## config.mk

```make
export PLATFORM = ihp-sg13g2
export DESIGN_NAME = wb_regfile
export DESIGN_NICKNAME = d
export VERILOG_FILES = /design/src/rtl/wb_regfile.sv
export SDC_FILE = /design/constraint.sdc
export NUM_CORES = 1
export LEC_CHECK = 0
export ABC_AREA = 1
export BUFFER_PORTS_ARGS = -buffer_cell sg13g2_buf_4
export CAP_MARGIN = 0
export CORE_AREA = 22 22 138 141
export DETAILED_ROUTE_END_ITERATION = 10
export DIE_AREA = 0 0 160 163
export PLACE_DENSITY_LB_ADDON = 0.3
export SKIP_LAST_GASP = 1
export SYNTH_ARGS = -nofsm -noshare
export SYNTH_HDL_FRONTEND = slang
export SYNTH_SLANG_ARGS = --single-unit
```

## constraint.sdc

```tcl
create_clock -name clk -period 1.7 [get_ports clk]
set_input_delay 0.34 -clock clk [delete_from_list [all_inputs] [get_ports clk]]
set_output_delay 0.34 -clock clk [all_outputs]
set_load 0.005 [all_outputs]
```

## src/rtl/wb_regfile.sv

```systemverilog
// Writeback stage and 8x8 architectural register file: selects the writeback value,
// commits it, serves two bypassed combinational read ports and a one-cycle forwarding record.
module wb_regfile #(
    parameter logic [7:0] REG_RESET = 8'h00
) (
    input  logic       clk,
    input  logic       reset,
    input  logic [7:0] aluRes_wb,
    input  logic [7:0] inst_code_wb,
    input  logic       RegWrite_wb,
    input  logic       Sel2_wb,
    input  logic [2:0] rd_addr1,
    input  logic [2:0] rd_addr2,
    output logic [7:0] rd_data1,
    output logic [7:0] rd_data2,
    output logic       fwd_valid,
    output logic [2:0] fwd_addr,
    output logic [7:0] fwd_data
);

    logic [7:0] regs [8];
    logic [7:0] wb_data;
    logic [2:0] wb_addr;
    logic       bypass_en;

    // The opcode is intentionally not decoded here; jump-class suppression arrives via RegWrite_wb.
    logic unused_opcode;
    assign unused_opcode = &{1'b0, inst_code_wb[7:6]};

    assign wb_data   = Sel2_wb ? {{5{inst_code_wb[2]}}, inst_code_wb[2:0]} : aluRes_wb;
    assign wb_addr   = inst_code_wb[5:3];
    assign bypass_en = reset && RegWrite_wb;

    always_ff @(posedge clk or negedge reset) begin
        if (!reset) begin
            for (int i = 0; i < 8; i++) begin
                regs[i] <= REG_RESET;
            end
            fwd_valid <= 1'b0;
            fwd_addr  <= 3'd0;
            fwd_data  <= 8'h00;
        end else begin
            if (RegWrite_wb) begin
                regs[wb_addr] <= wb_data;
            end
            fwd_valid <= RegWrite_wb;
            fwd_addr  <= wb_addr;
            fwd_data  <= wb_data;
        end
    end

    // Forcing REG_RESET while reset is low keeps the read ports clean in the same delta as assertion.
    always_comb begin
        rd_data1 = regs[rd_addr1];
        rd_data2 = regs[rd_addr2];
        if (!reset) begin
            rd_data1 = REG_RESET;
            rd_data2 = REG_RESET;
        end else begin
            if (bypass_en && (rd_addr1 == wb_addr)) rd_data1 = wb_data;
            if (bypass_en && (rd_addr2 == wb_addr)) rd_data2 = wb_data;
        end
    end

endmodule

```

; ---- Yosys cells after proc, flatten, opt, wreduce, memory -nomap -nowiden
; Cells that the tools add are included.
[totals]
ff_bits = 76
inputBits = 26
output_inout_bits = 28
elab_cells = 38
[classes]
order_cmp = 4
eq_ne = 2
mux = 14
bitwise_logic = 3
n_reduce_logical = 4
[op_table]
columns = operator, n
row1 = 2-to-1 mux 8 bit, 10
row2 = bitwise mux 64 bit, 1
row3 = binary-select mux 8 bit (select 3 bit), 2
row4 = demux 8 bit (select 3 bit), 1
row5 = ">= comparator 4 bit, second input constant", 3
row6 = inverter 3 -> 4 bit, 3
row7 = == test 3 bit, 2
row8 = logical AND 1 bit, 4
row9 = "less-than comparator 4 x 1 -> 1 bit, second input constant", 1

; ---- Depth between registers and ports, before layout
; Gate-level depths: netlist of run 1.
[logic_depth]
depth_word = 6
mapped_depth = 9
ltp_nobuf = 8

; ---- Worst setup path after synthesis of run 1
; No wires, ideal clock.
[synth_path]
path_type = input-to-output
start = input port rd_addr2[2]
end = output port rd_data2[0]
arrival_ps = 954
required_ps = 1360
setup_slack_ps = 406
cell_stages = 8
path_buffers = 1
cell_sequence = buf_8 > inv_8 > nor2_2 > nor3_2 > nand2_2 > nand2_1 > nor2b_1 > nor2_2
[synth_between]
elab_chain_len = 6
[synth_lines]
columns = item, line
row1 = start: declaration, 13  ; input logic [2:0] rd_addr2,
row2 = inverter 3 -> 4 bit (not written as such), 55  ; rd_data2 = regs[rd_addr2];
row3 = binary-select mux 8 bit (select 3 bit), 55
row4 = 2-to-1 mux 8 bit (not written as such) (2 in series), 55
row5 = 2-to-1 mux 8 bit *, 61  ; if (bypass_en && (rd_addr2 == wb_addr)) rd_data2 = wb_data;
row6 = 2-to-1 mux 8 bit *, 56  ; if (!reset) begin
row7 = end: declaration, 15  ; output logic [7:0] rd_data2,
; Mark *: on every way between the ends. The rest lies on a longest branch, timed or not. The select of a mux whose other input is x is not followed.

; ---- Worst setup path after layout of run 1
[layout_path]
start = input port rd_addr1[2]
end = output port rd_data1[6]
[layout_between]
elab_chain_len = 6
[layout_lines]
columns = item, line
row1 = start: declaration, 12  ; input logic [2:0] rd_addr1,
row2 = inverter 3 -> 4 bit (not written as such), 54  ; rd_data1 = regs[rd_addr1];
row3 = binary-select mux 8 bit (select 3 bit), 54
row4 = 2-to-1 mux 8 bit (not written as such) (2 in series), 54
row5 = 2-to-1 mux 8 bit *, 60  ; if (bypass_en && (rd_addr1 == wb_addr)) rd_data1 = wb_data;
row6 = 2-to-1 mux 8 bit *, 56
row7 = end: declaration, 14  ; output logic [7:0] rd_data1,
; Marks and branches as above.

==> results_dict.tcl, run 1 <==
set metrics [dict create \
    antenna_found_initial 0 \
    syn_area_per_cell_sq_um 13.7 \
    holdCritStartpoint "RegWrite_wb" \
    max_stage_delay_ns 0.18 \
    io_buffers 51 \
    cp.required_ns 1.36 \
    multi_input_area_sq_mm 0.00400 \
    power_mw 4.94 \
    mostFrequentLayoutCells "nand2_1, nand3_1, dfrbpq_1, a21oi_1, nor2_1" \
    synth-seq-cells 76 \
    drc 0 \
    crit_slowest_cell "buf_1" \
    drive_above_1_share 0.167 \
    synthCells 611 \
    finalCritPeriodShare 0.930 \
    synth_area_leaders "dfrbpq_1, nand2_1, nand3_1" \
    tapCellCount 0 \
    synth.distinct_cells 20 \
    regToRegEndpoint "regs[7]" \
    grt_pass1_wl_mm 30.3 \
    leakage_nw 305 \
    path_clk_slew_ns 0.03 \
    fp.dieH_microns 163 \
    arrival_ns 1.24 \
    cts_made_buffers 17 \
    grt-ovfl-total 0 \
    yosysTopAreaCell "dfrbpq_1" \
    outcome "finished, violations left" \
    grt_pass1_vias 4349 \
    syn_area_sq_mm 0.00838 \
    vias 4656 \
    r2r_start "regs[7]" \
    mostFrequentLayoutCell "nand2_1" \
    wl_mm 19.4 \
    whs_path_depth 1 \
    worstPathCellList "buf_4 > buf_2 > buf_1 > nand2_1 > nand3_1 > nand3_1 > nor2b_1 > nor2_2 > buf_4" \
    yosysSeqAreaShare 0.444 \
    cts_hold_buf 0 \
    postCtsSetupRepairBufs 0 \
    rsz0062_at_grt "false" \
    critPathLaunchType "input port" \
    worst_hold_slack_ns 0.115 \
    hpwlAfterDp_mm 14.8 \
    cts_tree "done" \
    syn_nets 637 \
    drv_cap 0 \
    yosysTopAreaCellShare 0.444 \
    yosysWarnings 1 \
    seq_area_sq_mm 0.00372 \
    rows 31 \
    metal3_length_mm 8.18 \
    clk_latency_ns 0.33 \
    viasPerCell 6.54 \
    hold_path.class "input port to flop" \
    cts_htree_levels 4 \
    synth-compound-area-share 0.0768 \
    path_max_fanout 8 \
    relSlewSlack 0.871 \
    min_to "fwd_valid" \
    num_antenna_cells 0 \
    fillers 674 \
    drt_first_pass_iters 5 \
    wl_metal2_mm 9.57 \
    fin_nets 736 \
    start_util 0.619 \
    routabilityCongestion 0.520 \
    place_area_sq_mm 0.00919 \
    slew_viol_final 0 \
    synth_comb_area_leader "simple AND/OR/NAND/NOR gates" \
    setup_violations 0 \
    clock-sinks 76 \
    cts_resized 0 \
    cp-end-kind "output pin" \
    coreArea_sq_mm 0.0136 \
    synthMuxAreaShare 0 \
    rr_worst_depth 2 \
    critPathKind "input port to output pin" \
    gr-usage-all-layers 0.103 \
    synth_xor_area_frac 0.00346 \
    area_growth_pct 14.5 \
    fin_area_sq_mm 0.00960 \
    wl_metal4_mm 1.62 \
    synthSimpleGateAreaFrac 0.397 \
    die-area_sq_mm 0.0261 \
    cts-root-buf "buf_4" \
    ant_nets 0 \
    p_per_area_mw_per_mm2 515 \
    failed_checks "max-fanout violations" \
    tightestPinTransition_ns 0.323 \
    hold_viol 0 \
    clock_path_buffers 2 \
    grt_max_degree 17 \
    period_minus_slack_ns 1.58 \
    fmax_mhz 633 \
    drv_fanout 1 \
    io_pins 54 \
    fin_skew_ns 0 \
    wl_per_cell_microns 27.2 \
    die_x_microns 160 \
    drt_iter0_markers 452 \
    ff2ff_setup_slack_ns 1.23 \
    fin_tns_setup_ns 0 \
    vdd_drop_max_v 0.00882 \
]
-- synthesized netlist by cell type, drive strengths merged --
| library cell | instances |
|---|---|
| nand2 | 168 |
| nand3 | 112 |
| nor2 | 89 |
| dfrbpq | 76 |
| a21oi | 70 |
| buf | 43 |
| inv | 19 |
| nor2b | 16 |
| nor3 | 10 |
| nand2b | 5 |
| xor2 | 2 |
| o21ai | 1 |
-- how the worst max path moves through the flow --
stage	startpoint	endpoint	slack [ns]	cells after the start
global route	rd_addr1[2]	rd_data1[5]	0.01	10
floorplan	rd_addr2[2]	rd_data2[0]	0.41	8
global placement	rd_addr1[2]	rd_data1[6]	0.17	9
CTS	rd_addr1[2]	rd_data1[6]	0.13	9
finish	rd_addr1[2]	rd_data1[6]	0.12	9
detailed placement	rd_addr1[2]	rd_data1[5]	0.13	10
-- through the flow --
| step | setup WS, ns | instances | util |
|---|---|---|---|
| after floorplan | 0.406 | 611 | - |
| after global placement | 0.168 | 691 | 0.678 |
| after detailed placement | 0.128 | 691 | 0.678 |
| after CTS | 0.133 | 712 | 0.708 |
| after global routing | 0.0147 | 712 | 0.708 |
| final | 0.119 | 712 | 0.708 |
-- cell families (layout without fill, tap and decap cells) --
group,count (synthesis),count (layout)
XOR/XNOR,2,2
AO/OA/AOI/OAI,71,71
buffers and inverters,62,163
flip-flops,76,76
AND/OR/NAND/NOR,400,400
-- final cells by class --
cell class | instances | share of cell area
sequential | 76 | 0.388
clock inverter | 4 | 0.00227
timing repair buffer | 123 | 0.136
multi-input combinational | 473 | 0.417
clock buffer | 17 | 0.0408
inverter | 19 | 0.0164
-- power breakdown --
group          internal, mW  total [mW]  switching, mW
combinational         0.341       0.788          0.446
clock                 0.715        1.20          0.485
sequential             2.79        2.95          0.168
-- routing by layer --
metal	up-vias	part of all wire	track usage
Metal1	2256	-	-
Metal2	2125	0.49	0.271
Metal3	269	0.42	0.150
Metal4	6	0.083	0.00694
Metal5	-	0.0020	0
-- critical path: cells and delay by family --
kind / cells / cell delay, ns
buffers and inverters: 4 / 0.51
and+or+nand+nor: 5 / 0.38
-- flip-flops by register name, summed over array words and instances (netlist names) --
signal	count
fwd_addr	3
fwd_valid	1
regs	64
fwd_data	8
(Power assumes the default switching activity.)
==> run 2, diff against run 1 <==
clock period = 1.95 ns   (was 1.7 ns; I/O delays follow)
==> results_dict.tcl, run 2 (same netlist as run 1, synthesis figures left out) <==
set metrics [dict create \
    outcome "finished, violations left" \
    failed_checks "max-fanout violations" \
    critical_path_depth 10 \
    setup_ws_ns 0.128 \
    drt_iter0_markers 371 \
    area_growth_pct 14.5 \
    slew_viol_final 0 \
    crit_slowest_cell "buf_1" \
    antenna_found_initial 0 \
    drc 0 \
    viasPerCell 6.65 \
    netSwitchingFraction 0.222 \
    fp.dieH_microns 163 \
    crit_buf_inv 5 \
    grt_max_degree 17 \
    rr_worst_depth 2 \
    relSlewSlack 0.860 \
    routabilityCongestion 0.522 \
    coreArea_sq_mm 0.0136 \
    clock-sinks 76 \
    cts_resized 0 \
    p_per_area_mw_per_mm2 448 \
    drv_cap 0 \
    cts_made_buffers 17 \
    cp_top_family "buffers and inverters" \
    grt-ovfl-total 0 \
    arrival_ns 1.43 \
    leakage_nw 311 \
    largestRegisters "regs x64, fwd_data x8, fwd_addr x3" \
    fin_tns_setup_ns 0 \
    clock_path_buffers 2 \
    clk_latency_ns 0.33 \
    rows 31 \
    postCtsSetupRepairBufs 0 \
    ant_nets 0 \
    io_pins 54 \
    io_buffers 51 \
    seqPwrFrac 0.600 \
    max_stage_delay_ns 0.18 \
    hold_path.class "input port to flop" \
    path_clk_slew_ns 0.03 \
    die-area_sq_mm 0.0261 \
    p_clk_frac 0.242 \
    tapCellCount 0 \
    worstPathCellList "buf_4 > inv_2 > buf_2 > buf_1 > nand2_1 > nand3_1 > nand3_1 > nor2b_1 > nor2_2 > buf_4" \
    cts-root-buf "buf_4" \
    largest_reg_flops 64 \
    rsz0062_at_grt "false" \
    finalCritPeriodShare 0.934 \
    die_x_microns 160 \
    critPathKind "input port to output pin" \
    hold_viol 0 \
    num_antenna_cells 0 \
    gr-usage-all-layers 0.103 \
    drt_first_pass_iters 5 \
    grt_pass1_vias 4433 \
    post-place-ws_ns 0.181 \
    mostFrequentLayoutCell "nand2_1" \
    mostFrequentLayoutCells "nand2_1, nand3_1, dfrbpq_1, buf_1, a21oi_1" \
    start_util 0.619 \
    p_int_mw 3.35 \
    fin_nets 741 \
    wl_mm 19.4 \
    cts_tree "done" \
    vdd_drop_max_v 0.00949 \
    critPathLaunchType "input port" \
    wl_per_cell_microns 27.1 \
    period_minus_slack_ns 1.82 \
    cts_htree_levels 4 \
    cp.required_ns 1.56 \
    drv_fanout 1 \
    path_max_fanout 8 \
    grt_pass1_wl_mm 30.2 \
    tightestPinTransition_ns 0.351 \
    p_sw_mw 0.955 \
    hpwlAfterDp_mm 14.7 \
    cp-end-kind "output pin" \
    cts_hold_buf 0 \
    vias 4766 \
    worst_hold_slack_ns 0.163 \
    p_comb_frac 0.159 \
    setup_violations 0 \
    whs_path_depth 1 \
    drive_above_1_share 0.158 \
    fin_skew_ns 0 \
    top_register "regs" \
    fmax_mhz 549 \
]
==> run 2: stage by stage <==
stage | power, mW | area (sq um) | instances | utilization
floorplan | 2.99 | 8380 | 611 | -
global placement | 3.23 | 9190 | 696 | 0.678
detailed placement | 3.26 | 9190 | 696 | 0.678
CTS | 4.31 | 9600 | 717 | 0.708
global route | 4.48 | 9600 | 717 | 0.708
finish | 4.30 | 9600 | 717 | 0.708
==> run 2: power by group through the flow <==
stage	Clock, mW	Sequential [mW]	Combinational, mW
floorplan	0	2.54	0.444
global placement	0	2.59	0.640
detailed placement	0	2.59	0.669
CTS	1.05	2.58	0.675
global route	1.12	2.60	0.757
finish	1.04	2.58	0.683
==> run 2: path summary, 6_finish.rpt <==
path,start,end,slack (ns)
hold / removal,RegWrite_wb,fwd_valid,0.16
setup / recovery,rd_addr1[2],rd_data1[6],0.13
setup reg to reg,regs[59],regs[59],1.46
max in group asynchronous,reset,regs[2],0.67
min in group asynchronous,reset,fwd_data[3],0.42
hold reg to reg,regs[46],regs[46],0.32
==> run 2: area by class of cell <==
cell class                 instances  area, sq um
clock buffer                      17          392
fill                             638         3960
clock inverter                     4         21.8
inverter                          19          158
multi-input combinational        473         4000
timing repair buffer             128         1310
sequential                        76         3720
==> run 2: per-layer routing <==
metal,share of wire,wire (microns),global-route usage,up-vias
Metal1,-,-,-,2265
Metal2,0.49,9500,0.272,2170
Metal3,0.42,8100,0.148,325
Metal4,0.091,1760,0.00765,6
Metal5,0.0019,36,0,-
==> run 3, diff against run 2 <==
HOLD_SLACK_MARGIN = 0.03   (was default)
PLACE_DENSITY = 0.94   (was default)
PLACE_DENSITY_LB_ADDON = default   (was 0.3)
==> results_dict.tcl, run 3 (same netlist as run 1, synthesis figures left out) <==
set metrics [dict create \
    place_area_sq_mm 0.00914 \
    grt-ovfl-total 0 \
    die_x_microns 160 \
    routabilityCongestion 0.533 \
    viasPerCell 6.71 \
    leakage_nw 317 \
    finalCritPeriodShare 0.924 \
    p_clk_frac 0.242 \
    whs_path_depth 1 \
    wl_mm 19.4 \
    drc 0 \
    critPathKind "input port to output pin" \
    dp.cells 691 \
    drv_cap 0 \
    io_buffers 51 \
    setup_violations 0 \
    drv_fanout 1 \
    fin_skew_ns 0 \
    cp-startpoint "rd_addr1[2]" \
    failed_checks "max-fanout violations" \
    fin_nets 736 \
    vias 4781 \
    cts_hold_buf 0 \
    clk_latency_ns 0.34 \
    fin_tns_setup_ns 0 \
    critPathLaunchType "input port" \
    ant_nets 0 \
    mostFrequentLayoutCells "nand2_1, nand3_1, dfrbpq_1, buf_1, a21oi_1" \
    relSlewSlack 0.898 \
    cp-end-kind "output pin" \
    holdCritStartpoint "RegWrite_wb" \
    io_pins 54 \
    period_minus_slack_ns 1.80 \
    hpwlAfterDp_mm 15.2 \
    top_register "regs" \
    setup_ws_ns 0.148 \
    fmax_mhz 555 \
    tapCellCount 0 \
    path_clk_slew_ns 0.04 \
    rows 31 \
    stdcell_count 712 \
    outcome "finished, violations left" \
    cts_htree_levels 4 \
    hold_path.class "input port to flop" \
    p_per_area_mw_per_mm2 453 \
    slew_viol_final 0 \
    tightestPinTransition_ns 0.255 \
    hold_viol 0 \
    drt_first_pass_iters 5 \
    grt_max_degree 17 \
    grt_pass1_vias 4499 \
    clock-sinks 76 \
    cts_tree "done" \
    coreArea_sq_mm 0.0136 \
    r2r_start "regs[12]" \
    regToRegEndpoint "regs[12]" \
    grt_pass1_wl_mm 30.7 \
    seqPwrFrac 0.599 \
    drt_iter0_markers 363 \
    start_util 0.619 \
    ff2ff_setup_slack_ns 1.46 \
    fin_area_sq_mm 0.00956 \
    num_antenna_cells 0 \
    post-place-ws_ns 0.211 \
    die-area_sq_mm 0.0261 \
    p_int_mw 3.35 \
    largestRegisters "regs x64, fwd_data x8, fwd_addr x3" \
    largest_reg_flops 64 \
    vdd_drop_max_v 0.0130 \
    fp.dieH_microns 163 \
    gr-usage-all-layers 0.103 \
    cp.required_ns 1.56 \
    p_comb_frac 0.160 \
    postCtsSetupRepairBufs 0 \
    drive_above_1_share 0.153 \
    cts_made_buffers 17 \
    rsz0062_at_grt "false" \
    p_sw_mw 0.981 \
    final_core_util 0.705 \
    rr_worst_depth 2 \
    clock_path_buffers 2 \
    arrival_ns 1.41 \
    cts_resized 0 \
    antenna_found_initial 0 \
    cts-root-buf "buf_4" \
    mostFrequentLayoutCell "nand2_1" \
    path_max_fanout 8 \
    wl_per_cell_microns 27.3 \
    min_to "fwd_valid" \
    area_growth_pct 14.0 \
    netSwitchingFraction 0.227 \
]
## run 3: cell count changes in the layout (fill, tap and decap cells not counted), sizes merged
cell  delta
buf      -5
## run 3: power by group through the flow
stage / Sequential (mW) / Clock (mW) / Combinational [mW]
2_1_floorplan: 2.54 / 0 / 0.444
3_3_place_gp: 2.59 / 0 / 0.631
3_5_place_dp: 2.60 / 0 / 0.675
4_1_cts: 2.59 / 1.05 / 0.683
5_1_grt: 2.61 / 1.12 / 0.767
6_report: 2.59 / 1.05 / 0.691
## run 3: final cells by class
| cell class | instances | area (sq um) |
|---|---|---|
| Clock buffer | 17 | 392 |
| Clock inverter | 4 | 21.8 |
| Fill cell | 628 | 4000 |
| Inverter | 19 | 158 |
| Multi-Input combinational cell | 473 | 4000 |
| Sequential cell | 76 | 3720 |
| Timing Repair Buffer | 123 | 1260 |
## run 3: worst max-delay path by stage
| stage | end | slack [ns] |
|---|---|---|
| 2_1_floorplan | rd_data2[0] | 0.56 |
| 3_3_place_gp | rd_data1[1] | 0.24 |
| 3_5_place_dp | rd_data1[6] | 0.21 |
| 4_1_cts | rd_data2[1] | 0.17 |
| 5_1_grt | rd_data2[1] | 0.1 |
| 6_report | rd_data1[6] | 0.15 |
## run 3: stage by stage
step | hold WS [ns] | power [mW]
final | 0.160 | 4.33
after global routing | 0.133 | 4.50
after CTS | 0.149 | 4.32
after detailed placement | 0.306 | 3.28
after global placement | 0.303 | 3.22
after floorplan | 0.291 | 2.99
## run 3: critical path, cell delays in order
cell	delay (ns)
buf_4	0.09
inv_2	0.08
buf_1	0.17
buf_1	0.17
nand2_1	0.09
nand3_1	0.06
nand3_1	0.11
nor2b_1	0.11
nor2_2	0.06
buf_4	0.10
## run 3: metal layers
layer   wire, microns  global-route usage  part of all wire
Metal2           9790               0.287              0.50
Metal3           7500               0.138              0.39
Metal4           2030             0.00908              0.10
Metal5             87                   0            0.0045
